`src/rtl/dispatch_pkg.sv`:
```
// Shared types and helpers for the round-robin dispatch arbiter.
// robIdx ordering and default per-port fuType masks live here.
package dispatch_pkg;

  localparam int ROB_MAX_W = 16;

  typedef struct packed {
    logic                 flag;
    logic [ROB_MAX_W-1:0] value;
  } rob_idx_t;

  localparam int FU_JMP    = 0;
  localparam int FU_MUL_LO = 4;
  localparam int FU_ALU    = 6;
  localparam int FU_MUL_HI = 7;

  localparam logic [15:0] MASK_ALU = 16'h0040;
  localparam logic [15:0] MASK_MUL = 16'h00F0;

  localparam logic [31:0] DEFAULT_MASK =
    {MASK_MUL, MASK_ALU};

  function automatic logic is_after(
    input rob_idx_t a,
    input rob_idx_t b
  );
    return (a.flag ^ b.flag) ^ (a.value > b.value);
  endfunction

endpackage

```
`src/rtl/dispatch_arbiter_rr_if.sv`:
```
// Dispatch input, redirect and per-port output bundle.
// slave = arbiter side, master = producer/consumer side.
interface dispatch_arbiter_rr_if #(
  parameter int NUM_OUT   = 2,
  parameter int FU_W      = 4,
  parameter int ROB_VAL_W = 5,
  parameter int PAYLOAD_W = 128
);

  logic                 io_in_valid;
  logic                 io_in_ready;
  logic [FU_W-1:0]      io_in_bits_fuType;
  logic                 io_in_bits_robIdx_flag;
  logic [ROB_VAL_W-1:0] io_in_bits_robIdx_value;
  logic [PAYLOAD_W-1:0] io_in_bits_payload;

  logic                 io_redirect_valid;
  logic                 io_redirect_bits_robIdx_flag;
  logic [ROB_VAL_W-1:0] io_redirect_bits_robIdx_value;
  logic                 io_redirect_bits_level;

  logic [NUM_OUT-1:0]           io_out_valid;
  logic [NUM_OUT-1:0]           io_out_ready;
  logic [NUM_OUT*FU_W-1:0]      io_out_bits_fuType;
  logic [NUM_OUT-1:0]           io_out_bits_robIdx_flag;
  logic [NUM_OUT*ROB_VAL_W-1:0] io_out_bits_robIdx_value;
  logic [NUM_OUT*PAYLOAD_W-1:0] io_out_bits_payload;

  logic io_unroutable;

  modport slave (
    input  io_in_valid,
    output io_in_ready,
    input  io_in_bits_fuType,
    input  io_in_bits_robIdx_flag,
    input  io_in_bits_robIdx_value,
    input  io_in_bits_payload,
    input  io_redirect_valid,
    input  io_redirect_bits_robIdx_flag,
    input  io_redirect_bits_robIdx_value,
    input  io_redirect_bits_level,
    output io_out_valid,
    input  io_out_ready,
    output io_out_bits_fuType,
    output io_out_bits_robIdx_flag,
    output io_out_bits_robIdx_value,
    output io_out_bits_payload,
    output io_unroutable
  );

  modport master (
    output io_in_valid,
    input  io_in_ready,
    output io_in_bits_fuType,
    output io_in_bits_robIdx_flag,
    output io_in_bits_robIdx_value,
    output io_in_bits_payload,
    output io_redirect_valid,
    output io_redirect_bits_robIdx_flag,
    output io_redirect_bits_robIdx_value,
    output io_redirect_bits_level,
    input  io_out_valid,
    output io_out_ready,
    input  io_out_bits_fuType,
    input  io_out_bits_robIdx_flag,
    input  io_out_bits_robIdx_value,
    input  io_out_bits_payload,
    input  io_unroutable
  );

endinterface

```
`src/rtl/dispatch_slot.sv`:
```
// One-entry output register slice with load, drain and kill.
// Kill wins over load and drain; data regs are not reset.
module dispatch_slot #(
  parameter int FU_W      = 4,
  parameter int ROB_VAL_W = 5,
  parameter int PAYLOAD_W = 128
) (
  input  logic                 clock,
  input  logic                 reset,
  input  logic                 load,
  input  logic                 drain,
  input  logic                 kill,
  input  logic [FU_W-1:0]      in_fu,
  input  logic                 in_flag,
  input  logic [ROB_VAL_W-1:0] in_value,
  input  logic [PAYLOAD_W-1:0] in_payload,
  output logic                 valid,
  output logic [FU_W-1:0]      fu,
  output logic                 flag,
  output logic [ROB_VAL_W-1:0] value,
  output logic [PAYLOAD_W-1:0] payload
);

  always_ff @(posedge clock) begin
    if (!reset) begin
      valid <= 1'b0;
    end else if (kill) begin
      valid <= 1'b0;
    end else if (load) begin
      valid <= 1'b1;
    end else if (drain) begin
      valid <= 1'b0;
    end
  end

  always_ff @(posedge clock) begin
    if (load) begin
      fu      <= in_fu;
      flag    <= in_flag;
      value   <= in_value;
      payload <= in_payload;
    end
  end

endmodule

```
`src/rtl/dispatch_arbiter_rr.sv`:
```
// Registered dispatch arbiter: fuType-masked steering to NUM_OUT
// one-entry slices with round-robin choice and redirect flush.
module dispatch_arbiter_rr
  import dispatch_pkg::*;
#(
  parameter int NUM_OUT   = 2,
  parameter int FU_W      = 4,
  parameter int ROB_VAL_W = 5,
  parameter int PAYLOAD_W = 128,
  parameter logic [NUM_OUT*(2**FU_W)-1:0] OUT_FU_MASK =
    DEFAULT_MASK
) (
  input logic clock,
  input logic reset,
  dispatch_arbiter_rr_if.slave bus
);

  localparam int FW    = 2**FU_W;
  localparam int PTR_W =
    (NUM_OUT > 1) ? $clog2(NUM_OUT) : 1;

  logic [PTR_W-1:0]   rr_ptr;
  logic [PTR_W-1:0]   rr_nxt;
  logic [PTR_W-1:0]   chosen;
  logic               found;
  logic               fire;
  logic               unroutable;

  logic [NUM_OUT-1:0] slot_valid;
  logic [NUM_OUT-1:0] elig;
  logic [NUM_OUT-1:0] take;
  logic [NUM_OUT-1:0] load;
  logic [NUM_OUT-1:0] kill;

  logic [2*NUM_OUT-1:0] rot;

  rob_idx_t redir;

  assign redir = '{
    flag:  bus.io_redirect_bits_robIdx_flag,
    value: ROB_MAX_W'(bus.io_redirect_bits_robIdx_value)
  };

  // Rotate the candidate set so bit 0 is the rr_ptr port.
  assign rot = {take, take} >> rr_ptr;

  always_comb begin
    logic [PTR_W:0] sum;
    found  = 1'b0;
    chosen = '0;
    sum    = '0;
    for (int k = 0; k < NUM_OUT; k++) begin
      if (!found && rot[k]) begin
        found = 1'b1;
        sum   = {1'b0, rr_ptr} + (PTR_W+1)'(k);
        if (sum >= (PTR_W+1)'(NUM_OUT)) begin
          sum = sum - (PTR_W+1)'(NUM_OUT);
        end
        chosen = sum[PTR_W-1:0];
      end
    end
  end

  assign bus.io_in_ready = !bus.io_redirect_valid &&
                           (found || !(|elig));
  assign fire = bus.io_in_valid && bus.io_in_ready;

  always_comb begin
    rr_nxt = rr_ptr;
    if (fire && found) begin
      if (chosen == PTR_W'(NUM_OUT-1)) begin
        rr_nxt = '0;
      end else begin
        rr_nxt = chosen + PTR_W'(1);
      end
    end
  end

  always_ff @(posedge clock) begin
    if (!reset) begin
      rr_ptr     <= '0;
      unroutable <= 1'b0;
    end else begin
      rr_ptr <= rr_nxt;
      if (fire && !(|elig)) begin
        unroutable <= 1'b1;
      end
    end
  end

  assign bus.io_unroutable = unroutable;
  assign bus.io_out_valid  = slot_valid;

  for (genvar i = 0; i < NUM_OUT; i++) begin : g_port
    logic [FW-1:0]        mask;
    logic [FU_W-1:0]      fu_q;
    logic                 flag_q;
    logic [ROB_VAL_W-1:0] value_q;
    logic [PAYLOAD_W-1:0] payload_q;
    rob_idx_t             slot_rob;

    assign mask    = OUT_FU_MASK[i*FW +: FW];
    assign elig[i] = mask[bus.io_in_bits_fuType];
    assign take[i] = elig[i] &&
                     (!slot_valid[i] || bus.io_out_ready[i]);
    assign load[i] = fire && found &&
                     (chosen == PTR_W'(i));

    assign slot_rob = '{
      flag:  flag_q,
      value: ROB_MAX_W'(value_q)
    };
    assign kill[i] = bus.io_redirect_valid &&
      (is_after(slot_rob, redir) ||
       (bus.io_redirect_bits_level && slot_rob == redir));

    dispatch_slot #(
      .FU_W      (FU_W),
      .ROB_VAL_W (ROB_VAL_W),
      .PAYLOAD_W (PAYLOAD_W)
    ) u_slot (
      .clock      (clock),
      .reset      (reset),
      .load       (load[i]),
      .drain      (bus.io_out_ready[i]),
      .kill       (kill[i]),
      .in_fu      (bus.io_in_bits_fuType),
      .in_flag    (bus.io_in_bits_robIdx_flag),
      .in_value   (bus.io_in_bits_robIdx_value),
      .in_payload (bus.io_in_bits_payload),
      .valid      (slot_valid[i]),
      .fu         (fu_q),
      .flag       (flag_q),
      .value      (value_q),
      .payload    (payload_q)
    );

    assign bus.io_out_bits_fuType[i*FU_W +: FU_W] = fu_q;
    assign bus.io_out_bits_robIdx_flag[i] = flag_q;
    assign bus.io_out_bits_robIdx_value[i*ROB_VAL_W +: ROB_VAL_W] =
      value_q;
    assign bus.io_out_bits_payload[i*PAYLOAD_W +: PAYLOAD_W] =
      payload_q;
  end

endmodule
```
`src/flat_wrapper.sv`:
```
// flat-port wrapper written by rule: the top's interface ports become plain ports
module dispatch_arbiter_rr_flat import dispatch_pkg::*;
#(
  parameter int NUM_OUT   = 2,
  parameter int FU_W      = 4,
  parameter int ROB_VAL_W = 5,
  parameter int PAYLOAD_W = 128,
  parameter logic [NUM_OUT*(2**FU_W)-1:0] OUT_FU_MASK =
    DEFAULT_MASK
)
  (clock, reset, bus_io_in_valid, bus_io_in_ready, bus_io_in_bits_fuType, bus_io_in_bits_robIdx_flag, bus_io_in_bits_robIdx_value, bus_io_in_bits_payload, bus_io_redirect_valid, bus_io_redirect_bits_robIdx_flag, bus_io_redirect_bits_robIdx_value, bus_io_redirect_bits_level, bus_io_out_valid, bus_io_out_ready, bus_io_out_bits_fuType, bus_io_out_bits_robIdx_flag, bus_io_out_bits_robIdx_value, bus_io_out_bits_payload, bus_io_unroutable);
  dispatch_arbiter_rr_if #(.NUM_OUT(NUM_OUT), .FU_W(FU_W), .ROB_VAL_W(ROB_VAL_W), .PAYLOAD_W(PAYLOAD_W)) bus_i ();
  input logic clock;
  input logic reset;
  input wire logic [$bits(bus_i.io_in_valid)-1:0] bus_io_in_valid;
  output wire logic [$bits(bus_i.io_in_ready)-1:0] bus_io_in_ready;
  input wire logic [$bits(bus_i.io_in_bits_fuType)-1:0] bus_io_in_bits_fuType;
  input wire logic [$bits(bus_i.io_in_bits_robIdx_flag)-1:0] bus_io_in_bits_robIdx_flag;
  input wire logic [$bits(bus_i.io_in_bits_robIdx_value)-1:0] bus_io_in_bits_robIdx_value;
  input wire logic [$bits(bus_i.io_in_bits_payload)-1:0] bus_io_in_bits_payload;
  input wire logic [$bits(bus_i.io_redirect_valid)-1:0] bus_io_redirect_valid;
  input wire logic [$bits(bus_i.io_redirect_bits_robIdx_flag)-1:0] bus_io_redirect_bits_robIdx_flag;
  input wire logic [$bits(bus_i.io_redirect_bits_robIdx_value)-1:0] bus_io_redirect_bits_robIdx_value;
  input wire logic [$bits(bus_i.io_redirect_bits_level)-1:0] bus_io_redirect_bits_level;
  output wire logic [$bits(bus_i.io_out_valid)-1:0] bus_io_out_valid;
  input wire logic [$bits(bus_i.io_out_ready)-1:0] bus_io_out_ready;
  output wire logic [$bits(bus_i.io_out_bits_fuType)-1:0] bus_io_out_bits_fuType;
  output wire logic [$bits(bus_i.io_out_bits_robIdx_flag)-1:0] bus_io_out_bits_robIdx_flag;
  output wire logic [$bits(bus_i.io_out_bits_robIdx_value)-1:0] bus_io_out_bits_robIdx_value;
  output wire logic [$bits(bus_i.io_out_bits_payload)-1:0] bus_io_out_bits_payload;
  output wire logic [$bits(bus_i.io_unroutable)-1:0] bus_io_unroutable;
  assign bus_i.io_in_valid = bus_io_in_valid;
  assign bus_io_in_ready = bus_i.io_in_ready;
  assign bus_i.io_in_bits_fuType = bus_io_in_bits_fuType;
  assign bus_i.io_in_bits_robIdx_flag = bus_io_in_bits_robIdx_flag;
  assign bus_i.io_in_bits_robIdx_value = bus_io_in_bits_robIdx_value;
  assign bus_i.io_in_bits_payload = bus_io_in_bits_payload;
  assign bus_i.io_redirect_valid = bus_io_redirect_valid;
  assign bus_i.io_redirect_bits_robIdx_flag = bus_io_redirect_bits_robIdx_flag;
  assign bus_i.io_redirect_bits_robIdx_value = bus_io_redirect_bits_robIdx_value;
  assign bus_i.io_redirect_bits_level = bus_io_redirect_bits_level;
  assign bus_io_out_valid = bus_i.io_out_valid;
  assign bus_i.io_out_ready = bus_io_out_ready;
  assign bus_io_out_bits_fuType = bus_i.io_out_bits_fuType;
  assign bus_io_out_bits_robIdx_flag = bus_i.io_out_bits_robIdx_flag;
  assign bus_io_out_bits_robIdx_value = bus_i.io_out_bits_robIdx_value;
  assign bus_io_out_bits_payload = bus_i.io_out_bits_payload;
  assign bus_io_unroutable = bus_i.io_unroutable;
  dispatch_arbiter_rr #(.NUM_OUT(NUM_OUT), .FU_W(FU_W), .ROB_VAL_W(ROB_VAL_W), .PAYLOAD_W(PAYLOAD_W), .OUT_FU_MASK(OUT_FU_MASK)) u_core (.clock(clock), .reset(reset), .bus(bus_i));
endmodule
```
`config.mk`:
```
export PLATFORM = asap7
export DESIGN_NAME = dispatch_arbiter_rr_flat
export DESIGN_NICKNAME = d
export VERILOG_FILES = /design/src/rtl/dispatch_pkg.sv /design/src/rtl/dispatch_arbiter_rr_if.sv /design/src/rtl/dispatch_slot.sv /design/src/rtl/dispatch_arbiter_rr.sv /design/src/flat_wrapper.sv
export SDC_FILE = /design/constraint.sdc
export NUM_CORES = 1
export LEC_CHECK = 0
export BUFFER_PORTS_ARGS = -buffer_cell BUFx2_ASAP7_75t_R
export CAP_MARGIN = 40
export CORE_ASPECT_RATIO = 1.25
export CORE_MARGIN = 0.75
export CORE_UTILIZATION = 45
export CORNER = WC
export CTS_BUF_LIST = BUFx4_ASAP7_75t_R BUFx8_ASAP7_75t_R
export CTS_CLUSTER_DIAMETER = 30
export DETAILED_ROUTE_END_ITERATION = 10
export PLACE_DENSITY = 0.83
export SYNTH_ARGS = -nofsm -noshare
export SYNTH_HDL_FRONTEND = slang
export SYNTH_SLANG_ARGS = --single-unit
```
`constraint.sdc`:
```
# times in ps, capacitances in fF
create_clock -name clock -period 450 [get_ports clock]
set_input_delay 45 -clock clock [delete_from_list [all_inputs] [get_ports clock]]
set_output_delay 45 -clock clock [all_outputs]
set_load 2 [all_outputs]
```
# ---- Word level (Yosys, flattened, before mapping)
# Memories as Yosys holds them, arrays and structs flattened.
# Cells that the tools add are included.
dict set report op_classes {
  addsub 4
  order_cmp 5
  n_eq_ne 2
  n_shift 1
  n_mux 13
  bitwise 6
  reduce_logical 28
}
# cell n
set ops {}
lappend ops {{1-bit logical AND} 13}
lappend ops {{1-bit two-way mux} 13}
lappend ops {{6-bit == test} 2}
lappend ops {{5-bit > comparator} 2}
lappend ops {{2-bit OR reduction} 3}
lappend ops {{1-bit logical NOT} 5}
lappend ops {{1-bit logical OR} 5}
lappend ops {{4-bit by 5-bit less-than comparator with 1-bit output (second input constant)} 1}
lappend ops {{2-bit nonzero test} 2}
lappend ops {{4-bit by 1-bit right shift with 2-bit output} 1}
lappend ops {{1-bit XOR} 4}
lappend ops {{1-bit by 1-bit adder with 2-bit output (second input constant)} 1}
lappend ops {{1-bit by 2-bit >= comparator with 1-bit output (second input constant)} 1}
lappend ops {{2-bit >= comparator (second input constant)} 1}
lappend ops {{1-bit inverter} 2}
lappend ops {{1-bit subtractor (second input constant)} 2}
lappend ops {{1-bit adder (second input constant)} 1}
dict set report totals {
  register_bits 280
  rom_bits 32
  out_inout_bits 280
  word_cells 73
  n_memories 2
}
# memory depth width read_ports rd_clocked_by_memory_dff wr line
set memory_table {}
lappend memory_table {{(no name shown)} 16 1 1 0 0 dispatch_arbiter_rr.sv:103} ;# assign elig[i] = mask[bus.io_in_bits_fuType];
lappend memory_table {{(no name shown)} 16 1 1 0 0 dispatch_arbiter_rr.sv:103}

# ---- Logic depth before layout (Yosys ltp)
# Gate-level depths: netlist (run 1).
dict set report logic_depth {
  word_depth 14
  depth_mapped 7
  ltp_nobuf 5
}

# ---- Cells and area by module
# A second synthesis (run 1) with hierarchy kept.
dict set report unflattened {
  hier_cells 1245
  hier_area_um2 157.172
}
# module instances cells_each area_each_um2 seq_area_each_um2
set modules_own_cells {}
lappend modules_own_cells {dispatch_slot 2 589 74.912 40.532}
lappend modules_own_cells {dispatch_arbiter_rr 1 67 7.348 0.583}

# ---- Least setup slack after synthesis (run 1)
# No wires, ideal clock.
dict set report synth_path {
  path_kind {register -> register}
  start {register u_core.g_port[1].u_slot.valid}
  end {register u_core.g_port[1].u_slot.value[2]}
  setup_time_ps 28.3
  t_arrival_ps 374.9
  required_ps 421.7
  slack_ps 46.9
  stages_incl_launch_ff 8
  period_less_slack_ps 403.1
  cell_sequence {DFFHQNx1 > NOR2x2 > OR5x1 > AOI21x1 > BUFx12f > BUFx12f > AND2x2 > AO21x2}
}
dict set report synth_via {
  elab_chain_cells 13
}
# item line
set synth_lines {}
lappend synth_lines {{start: declaration} dispatch_slot.sv:17} ;# output logic valid,
lappend synth_lines {{start signal: assignment} dispatch_slot.sv:26} ;# valid <= 1'b0;
lappend synth_lines {{start signal: assignment} dispatch_slot.sv:28} ;# valid <= 1'b0;
lappend synth_lines {{start signal: assignment} dispatch_slot.sv:30} ;# valid <= 1'b1;
lappend synth_lines {{1-bit logical NOT (*)} dispatch_arbiter_rr.sv:105} ;# (!slot_valid[i] || bus.io_out_ready[i]);
lappend synth_lines {{1-bit logical OR (*)} dispatch_arbiter_rr.sv:105}
lappend synth_lines {{1-bit logical AND (*)} dispatch_arbiter_rr.sv:104} ;# assign take[i] = elig[i] &&
lappend synth_lines {{4-bit by 1-bit right shift with 2-bit output (*)} dispatch_arbiter_rr.sv:45} ;# assign rot = {take, take} >> rr_ptr;
lappend synth_lines {{1-bit two-way mux} dispatch_arbiter_rr.sv:53} ;# if (!found && rot[k]) begin
lappend synth_lines {{1-bit logical NOT} dispatch_arbiter_rr.sv:53}
lappend synth_lines {{1-bit logical AND} dispatch_arbiter_rr.sv:53}
lappend synth_lines {{1-bit two-way mux} dispatch_arbiter_rr.sv:53}
lappend synth_lines {{1-bit logical OR} dispatch_arbiter_rr.sv:65} ;# (found || !(|elig));
lappend synth_lines {{1-bit logical AND} dispatch_arbiter_rr.sv:64} ;# assign bus.io_in_ready = !bus.io_redirect_valid &&
lappend synth_lines {{1-bit logical AND} dispatch_arbiter_rr.sv:66} ;# assign fire = bus.io_in_valid && bus.io_in_ready;
lappend synth_lines {{1-bit logical AND} dispatch_arbiter_rr.sv:106} ;# assign load[i] = fire && found &&
lappend synth_lines {{1-bit logical AND (*)} dispatch_arbiter_rr.sv:106}
lappend synth_lines {{end signal: assignment} dispatch_slot.sv:40} ;# value <= in_value;
lappend synth_lines {{end: declaration} dispatch_slot.sv:20} ;# output logic [ROB_VAL_W-1:0] value,
# Mark *: on every way between the ends. The rest lies on a longest branch, timed or not.
# A chain may end at the register's enable or synchronous reset.

# ---- Worst setup path in the final report (run 1)
dict set report layout_path {
  start {register u_core.g_port[1].u_slot.valid}
  end {register u_core.g_port[1].u_slot.payload[96]}
}
dict set report layout_via {
  elab_chain_cells 13
}
# item line
set layout_lines {}
lappend layout_lines {{1-bit logical NOT (*)} dispatch_arbiter_rr.sv:105}
lappend layout_lines {{1-bit logical OR (*)} dispatch_arbiter_rr.sv:105}
lappend layout_lines {{1-bit logical AND (*)} dispatch_arbiter_rr.sv:104}
lappend layout_lines {{4-bit by 1-bit right shift with 2-bit output (*)} dispatch_arbiter_rr.sv:45}
lappend layout_lines {{1-bit two-way mux} dispatch_arbiter_rr.sv:53}
lappend layout_lines {{1-bit logical NOT} dispatch_arbiter_rr.sv:53}
lappend layout_lines {{1-bit logical AND} dispatch_arbiter_rr.sv:53}
lappend layout_lines {{1-bit two-way mux} dispatch_arbiter_rr.sv:53}
lappend layout_lines {{1-bit logical OR} dispatch_arbiter_rr.sv:65}
lappend layout_lines {{1-bit logical AND} dispatch_arbiter_rr.sv:64}
lappend layout_lines {{1-bit logical AND} dispatch_arbiter_rr.sv:66}
lappend layout_lines {{1-bit logical AND} dispatch_arbiter_rr.sv:106}
lappend layout_lines {{1-bit logical AND (*)} dispatch_arbiter_rr.sv:106}
lappend layout_lines {{end signal: assignment} dispatch_slot.sv:41} ;# payload <= in_payload;
lappend layout_lines {{end: declaration} dispatch_slot.sv:21} ;# output logic [PAYLOAD_W-1:0] payload
# Marks and branches as above.

==> metrics.md, run 1 <==
| Metric | Value |
|---|---|
| Slew Limit Fails | 0 |
| Post-synth top area share | 0.515 |
| Max Cap Viol | 0 |
| Cells after Synth | 1230 |
| TritonCTS clock tree | built |
| Worst Max-Slew Pin Slew | 194 ps |
| Die Area | 411 um2 |
| Tot GR Track Use | 0.120 |
| Sw Ratio | 0.268 |
| Cell variety after synth | 30 |
| FF-to-FF setup slack | -3 ps |
| WHS Endpoint | u_core.g_port[1].u_slot.valid |
| Crit-path cells | NOR2x2, OR5x1, AO21x2, BUFx6f, AO21x2 |
| Most common cell after layout, fill and taps aside | BUFx2 |
| Mean Syn Cell Area | 0.129 um2 |
| Seq. cell area | 81.6 um2 |
| Crit Path Class | reg2reg |
| Synth area leader | DFFHQNx1 |
| Routed wire length per instance | 1.95 um |
| Critical Path Most Common Cell | AO21x2 |
| Register area share after synthesis | 0.515 |
| PwrDens | 8120 nW/um2 |
| Die Ht | 22.5 um |
| Die width | 18.3 um |
| Skew-Pair Late Insertion Delay | 135 ps |
| Tightest Hold Check Type | in2reg |
| TritonRoute pass-1 iters | 4 |
| Failing checks | setup timing |
| Clk pwr share | 0.267 |
| Worst setup EP type | flip-flop |
| Num CTS Buffers | 34 |
| Unrepaired setup endpoints after global routing | true |
| First-pass GRT wire length | 6460 um |
| Largest family of logic cells by synthesized area | compound AO/OA/AOI/OAI gates |
| Initial core utilization | 0.455 |
| IO Count | 431 |
| Top FF cell, synth | DFFHQNx1 |
| Comb power frac | 0.278 |
| Xor and xnor fraction of the mapped netlist area | 0.00607 |
| Post-route cell area | 220 um2 |
| Final worst setup slack | -3.40 ps |
| VDD IR max | 2620 uV |
| Area Overhead vs Synth | 38.6% |
| Core ar. | 348 um2 |
| Ys async rst share | 0 |
| Status | finished, violations left |
| ANT nets after route | 0 |
| I/O Buffers | 430 |
| WHS Path Cells | 5 |
| Layout fillers | 1391 |
| Net count after synthesis | 1381 |
| Clock buffer depth | 3 |
| Tcrit/Tclk final | 1.01 |
| Multi-input combinational cell area | 56.5 um2 |
| Data required, critical path | 574 ps |
| Number of global-route vias before repair | 12900 |
| Synth warn | 1 |
| DPL Wire Length | 2750 um |
| # placed instances | 1776 |
| Rows | 77 |
| Diodes inserted | 0 |
| CP Launch Type | flip-flop |
| Int Pwr | 0.00130 W |
| Leak pwr | 3070 nW |
| Tmin final | 453 ps |
| Clock transition time at the flip-flop clock pins of the worst setup and hold paths | 23 ps |
| Crit Path Max Fanout | 55 |
| Final core occ | 0.631 |
| Post-synthesis simple-gate area fraction | 0.165 |
| H-tree levels | 2 |
| FF+latch count, synth | 280 |
| Sequential power share | 0.455 |
| Hold Crit Start | bus_io_redirect_valid |
| Routed via count | 13000 |
| Post-Syn Area | 158 um2 |
| Top post-synthesis cells by area | DFFHQNx1 (52%), AND2x2 (15%), AO21x2 (9.6%) |
| Clock Sinks | 280 |
| Final wirelength | 4150 um |
| Slowest-stage cell, CP | DFFHQNx1 |
| Share of post-route cells with drive strength above 1 | 0.638 |
| Rel. slew slack | 0.393 |
| Finished Layout Cells | 2128 |
| Critical register-to-register path endpoint | u_core.g_port[1].u_slot.payload[96] |
| Final net count | 2100 |
| Net Sw Power | 0.000478 W |
| Reg-to-reg critical path startpoint | u_core.g_port[1].u_slot.valid |
| Commonest non-fill, non-tap cells in the layout | BUFx2 (728), INVx1 (286), DFFHQNx1 (280) |
| DRC | 0 |
| Compound-cell area share of the yosys netlist | 0.186 |
| Total grt overflow | 0 |
| Count of final hold-check violations | 0 |
| Largest net degree at the start of global routing | 56 |
| DP Area | 190 um2 |
| Crit path arrival time | 578 ps |
| Final setup violation count | 9 |
| First DRT Iteration DRCs | 135 |
| Root Driver | BUFx4 |
| Worst Reg2Reg Path Length in Cells | 5 |
| Via-to-Cell Ratio | 6.09 |
| Crit path largest cell delay | 93 ps |
| Routability Congestion | 0.589 |
| Fmax | 2210 MHz |
| Total power draw | 0.00178 W |
| Adder-Cell Fraction of Synth Area | 0 |
| Setup Skew | 8.74 ps |
## state kept, by name (all words and copies together), names as in the netlist
register,cells
u_core.g_port.u_slot.value,10
u_core.g_port.u_slot.flag,2
u_core.g_port.u_slot.fu,8
u_core.bus.io_unroutable,1
u_core.g_port.u_slot.valid,2
u_core.rr_ptr,1
u_core.g_port.u_slot.payload,256
## synth_stat cells (2+ instances only)
cell	instances
OR4x1	2
AO21x2	149
BUFx12f	11
OA21x2	9
OR2x2	5
BUFx3	27
INVx1	286
AND2x2	274
AOI21x1	3
NOR2x1	3
OA211x2	3
BUFx4f	5
AOI211x1	4
AND4x1	2
OR3x1	2
OAI22x1	2
XNOR2x2	2
AOI221x1	2
OAI21x1	4
BUFx6f	4
XOR2x2	4
DFFHQNx1	280
AO21x1	123
BUFx2	18
## power groups by stage
stage	combinational [W]	sequential, W	clock (W)
2_1_floorplan	0.000281	0.000825	0
5_1_grt	0.000517	0.000817	0.000499
4_1_cts	0.000491	0.000811	0.000479
3_5_place_dp	0.000455	0.000830	0
6_report	0.000496	0.000812	0.000477
3_3_place_gp	0.000451	0.000828	0
## cell families (layout without fill, tap and decap cells)
logic type                Yosys count  after routing
xor gates and xnor gates            6              6
AOI/OAI and AO/OA                 299            299
and+or+nand+nor                   293            293
DFF                               280            280
buffers and inverters             352           1096
## how the worst max path moves through the flow
stage,cells after the start,end,startpoint,slack [ps]
detailed placement,6,u_core.g_port[0].u_slot.payload[2],u_core.g_port[0].u_slot.valid,8
finish,5,u_core.g_port[1].u_slot.payload[96],u_core.g_port[1].u_slot.valid,-3
global placement,6,u_core.g_port[0].u_slot.payload[94],u_core.g_port[0].u_slot.valid,15
global route,4,bus_io_in_ready,u_core.g_port[1].u_slot.valid,-3
CTS,4,bus_io_in_ready,u_core.g_port[1].u_slot.valid,0.2
floorplan,7,u_core.g_port[1].u_slot.value[2],u_core.g_port[1].u_slot.valid,47
## critical path: cells and delay by family (launching register included)
| kind | cells | cell delay, ps |
|---|---|---|
| AO/OA/AOI/OAI | 2 | 128 |
| AND/OR/NAND/NOR | 2 | 120 |
| flip-flops | 1 | 93 |
| buffers and inverters | 1 | 48 |
## per-stage QoR
stage | TNS, ps | setup WS [ps] | hold WS [ps]
after detailed placement | 0 | 7.71 | 75.6
final | -21.7 | -3.40 | 10.0
after floorplan | 0 | 46.9 | 46.3
after global routing | -3.47 | -3.47 | 1.87
after CTS | 0 | 0.176 | 2.01
after global placement | 0 | 15.3 | 75.2
## metal layers
layer  vias to the layer above  GRT usage  routed length [um]
M1                        5128          -                   -
M2                        6618      0.234                1370
M3                         958      0.258                2060
M4                         256     0.0503                 471
M5                           2     0.0429                 245
M6                           0          0                   0
M7                           -          0                   0
## cell type report
type	count	share of cell area
clock buffers	57	0.0384
inverters	287	0.0574
flip-flops and latches	280	0.372
well taps	154	0.0204
multi-input cells	598	0.257
repair buffers	748	0.254
clock inverters	4	0.00126
## what timing repair did
item,4_1_cts,5_1_grt
setup buffers,0,1
endpoints found under the hold margin,274,0
hold buffers,290,0
gates resized for setup,1,7
endpoints found under the setup margin,1,64
No activity file was read; power rests on OpenSTA's default activity.
==> run 2: changes to the inputs <==
- ABC_AREA: not set -> 1
- GPL_ROUTABILITY_DRIVEN: not set -> 0
==> run 2 against run 1 <==
  * The flow now finishes without violations
  * Non-clock buffer count increased by 43
  * Sequential power up 8.0%
  * Fmax up 2.0%
  * Sequential share of layout area fell by 2.7 points
  * Area after synthesis rose by 6.4%
  * Global-route usage fell by 0.37 points
  * Clock power rose by 6.1%
  * Hold slack better by 4.2 ps
  * Utilization grew 1.1 points
  * Worst setup slack gained 8.9 ps
  * Clock skew is 0.77 ps lower
  * Design area rose by 7.8%
==> metrics.md, run 2 <==
| Metric | Value |
|---|---|
| IO Count | 431 (unchanged) |
| Max reg flops | 256 (unchanged) |
| Clk pwr share | 0.248 (was 0.267) |
| FF+latch count, synth | 280 (unchanged) |
| Area Overhead vs Synth | 40.5% (was 38.6%) |
| Via-to-Cell Ratio | 5.89 (was 6.09) |
| Skew-Pair Late Insertion Delay | 114 ps (was 135 ps) |
| DPL Wire Length | 2800 um (was 2750 um) |
| Largest net degree at the start of global routing | 29 (was 56) |
| Multi-input combinational cell area | 60.1 um2 (was 56.5 um2) |
| Slew Limit Fails | 0 (unchanged) |
| M2 WL | 1390 um (was 1370 um) |
| Root Driver | BUFx8 (was BUFx4) |
| Setup Skew | 7.97 ps (was 8.74 ps) |
| Cell variety after synth | 26 (was 30) |
| Placement Setup Slack | -1.32 ps (was 7.71 ps) |
| Routed via count | 13700 (was 13000) |
| I/O Buffers | 430 (unchanged) |
| Crit path largest cell delay | 80 ps (was 93 ps) |
| Tcrit/Tclk final | 0.988 (was 1.01) |
| Leak pwr | 2870 nW (was 3070 nW) |
| Rel. slew slack | 0.720 (was 0.393) |
| Diodes inserted | 0 (unchanged) |
| Wire length on M3 | 2180 um (was 2060 um) |
| Cell with the most instances after synthesis | INVx1 (unchanged) |
| Die width | 18.8 um (was 18.3 um) |
| Biggest regs | u_core.g_port.u_slot.payload x256, u_core.g_port.u_slot.value x10, u_core.g_port.u_slot.fu x8 (unchanged) |
| Tot GR Track Use | 0.116 (was 0.120) |
| Top FF cell, synth | DFFHQNx1 (unchanged) |
| Sequential power share | 0.430 (was 0.455) |
| ANT nets after route | 0 (unchanged) |
| DRC | 0 (unchanged) |
| Worst Max-Slew Pin Slew | 89.5 ps (was 194 ps) |
| Number of global-route vias before repair | 13700 (was 12900) |
| Worst Reg2Reg Path Length in Cells | 10 (was 5) |
| Crit-path cells | OR2x2, NAND2x2, NAND3x2, NAND3x2, BUFx6f, NOR2x2, BUFx6f, BUFx6f, NOR2x1, AO21x1 (was NOR2x2, OR5x1, AO21x2, BUFx6f, AO21x2) |
| Comb power frac | 0.322 (was 0.278) |
| WL M4 | 497 um (was 471 um) |
| Synth area leader | DFFHQNx1 (unchanged) |
| Total grt overflow | 0 (unchanged) |
| Slowest-stage cell, CP | DFFHQNx1 (unchanged) |
| First DRT Iteration DRCs | 238 (was 135) |
| PwrDens | 8610 nW/um2 (was 8120 nW/um2) |
| Worst setup EP type | flip-flop (unchanged) |
| Clock buffer depth | 3 (unchanged) |
| H-tree levels | 2 (unchanged) |
| Fmax | 2250 MHz (was 2210 MHz) |
| Routed wire length per instance | 1.84 um (was 1.95 um) |
| Count of final hold-check violations | 0 (unchanged) |
| Tmin final | 444 ps (was 453 ps) |
| Cells after Synth | 1386 (was 1230) |
| Commonest non-fill, non-tap cells in the layout | BUFx2 (740), INVx1 (424), DFFHQNx1 (280) (was BUFx2 (728), INVx1 (286), DFFHQNx1 (280)) |
| WHS Path Cells | 5 (unchanged) |
| Die Area | 435 um2 (was 411 um2) |
| Final setup violation count | 0 (was 9) |
| Final worst setup slack | 5.55 ps (was -3.40 ps) |
| VDD IR max | 3750 uV (was 2620 uV) |
| # placed instances | 1952 (was 1776) |
| Final TNS setup | 0 ps (was -21.7 ps) |
| Crit Path Max Fanout | 14 (was 55) |
| Post-Syn Area | 169 um2 (was 158 um2) |
| Die Ht | 23.1 um (was 22.5 um) |
| Initial core utilization | 0.457 (was 0.455) |
| WHS | 14.3 ps (was 10.0 ps) |
| Post-synth top area share | 0.484 (was 0.515) |
| Status | finished clean (was finished, violations left) |
| TritonCTS clock tree | built (unchanged) |
| Tightest Hold Check Type | in2reg (unchanged) |
| Layout fillers | 1399 (was 1391) |
| Core ar. | 369 um2 (was 348 um2) |
| TritonRoute pass-1 iters | 4 (unchanged) |
| Critical Path Most Common Cell | BUFx6f (was AO21x2) |
| CP Launch Type | flip-flop (unchanged) |
| Rows | 79 (was 77) |
| Crit path arrival time | 534 ps (was 578 ps) |
| Clock transition time at the flip-flop clock pins of the worst setup and hold paths | 22 ps (was 23 ps) |
| Top post-synthesis cells by area | DFFHQNx1 (48%), INVx1 (11%), OAI21x1 (9.6%) (was DFFHQNx1 (52%), AND2x2 (15%), AO21x2 (9.6%)) |
| Int Pwr | 0.00142 W (was 0.00130 W) |
| Synth warn | 1 (unchanged) |
| Num CTS Buffers | 34 (unchanged) |
| Data required, critical path | 540 ps (was 574 ps) |
| Share of post-route cells with drive strength above 1 | 0.408 (was 0.638) |
| Most common cell after layout, fill and taps aside | BUFx2 (unchanged) |
| Seq. cell area | 81.6 um2 (unchanged) |
| Final wirelength | 4280 um (was 4150 um) |
| Finished Layout Cells | 2331 (was 2128) |
| Net count after synthesis | 1537 (was 1381) |
| First-pass GRT wire length | 6680 um (was 6460 um) |
| Max Cap Viol | 0 (unchanged) |
| Ys async rst share | 0 (unchanged) |
| Final net count | 2300 (was 2100) |
| Clock Sinks | 280 (unchanged) |
| Net Sw Power | 0.000615 W (was 0.000478 W) |
| Sw Ratio | 0.302 (was 0.268) |
| Top post-synthesis cells by count | INVx1 (424), DFFHQNx1 (280), NOR2x1 (154) (was INVx1 (286), DFFHQNx1 (280), AND2x2 (274)) |
| Biggest register | u_core.g_port.u_slot.payload (unchanged) |
| Register area share after synthesis | 0.484 (was 0.515) |
| Mean Syn Cell Area | 0.122 um2 (was 0.129 um2) |
| Crit Path Class | reg2reg (unchanged) |
| Unrepaired setup endpoints after global routing | true (unchanged) |
==> run 2: logic make-up (layout without fill, tap and decap cells) <==
logic type,after synthesis,after routing,synth area share
buffers and inverters,489,1276,0.161
xor gates and xnor gates,10,10,0.00951
AOI/OAI and AO/OA,285,285,0.173
DFF,280,280,0.484
and+or+nand+nor,318,318,0.169
adders and majority gates,4,4,0.00311
==> run 2: timing repair <==
action                     4_1_cts  5_1_grt
gates resized for setup          1       51
pin swaps                        0        5
cloned                           0        3
hold endpoints to repair       275        0
hold buffers                   280        0
setup buffers                    0       36
setup endpoints to repair       10      158
==> run 2: layout make-up <==
cell class | instances | share of cell area
clock buffer | 58 | 0.0388
tap | 158 | 0.0195
multi-input combinational | 617 | 0.254
timing repair buffer | 791 | 0.264
sequential | 280 | 0.345
clock inverter | 2 | 0.000739
inverter | 425 | 0.0786
==> run 2: layer usage <==
metal / global-route usage / vias to the layer above / share of wire
M1: - / 5510 / -
M2: 0.224 / 6988 / 0.33
M3: 0.257 / 988 / 0.51
M4: 0.0468 / 246 / 0.12
M5: 0.0360 / 0 / 0.050
M6: 0 / 0 / 0
M7: 0 / - / 0
==> run 2: path summary, 6_finish.rpt <==
check / start / end / slack (ps)
setup / recovery: u_core.g_port[0].u_slot.valid / u_core.g_port[1].u_slot.payload[69] / 6
hold / removal: bus_io_in_bits_payload[109] / u_core.g_port[0].u_slot.payload[109] / 14
setup reg to reg: u_core.g_port[0].u_slot.valid / u_core.g_port[1].u_slot.payload[69] / 6
hold reg to reg: u_core.g_port[0].u_slot.fu[2] / u_core.g_port[0].u_slot.fu[2] / 77
==> run 2: power by group through the flow <==
stage / clock (W) / combinational, W / sequential, W
detailed placement: 0 / 0.000605 / 0.000891
global route: 0.000530 / 0.000688 / 0.000883
global placement: 0 / 0.000598 / 0.000889
CTS: 0.000509 / 0.000641 / 0.000873
finish: 0.000506 / 0.000656 / 0.000877
floorplan: 0 / 0.000405 / 0.000883
==> run 2: per-stage QoR <==
step	util	power [W]	instance area [um2]
final	0.643	0.00204	237
after global routing	0.643	0.00210	237
after CTS	0.626	0.00202	231
after detailed placement	0.545	0.00150	201
after global placement	0.545	0.00149	201
after floorplan	-	0.00129	169
==> run 2: worst max-delay path: cells and delay by family (launching register included) <==
family                 cells  cell delay, ps
AO/OA/AOI/OAI              1              29
flip-flops                 1              80
AND/OR/NAND/NOR            6             175
buffers and inverters      3             124
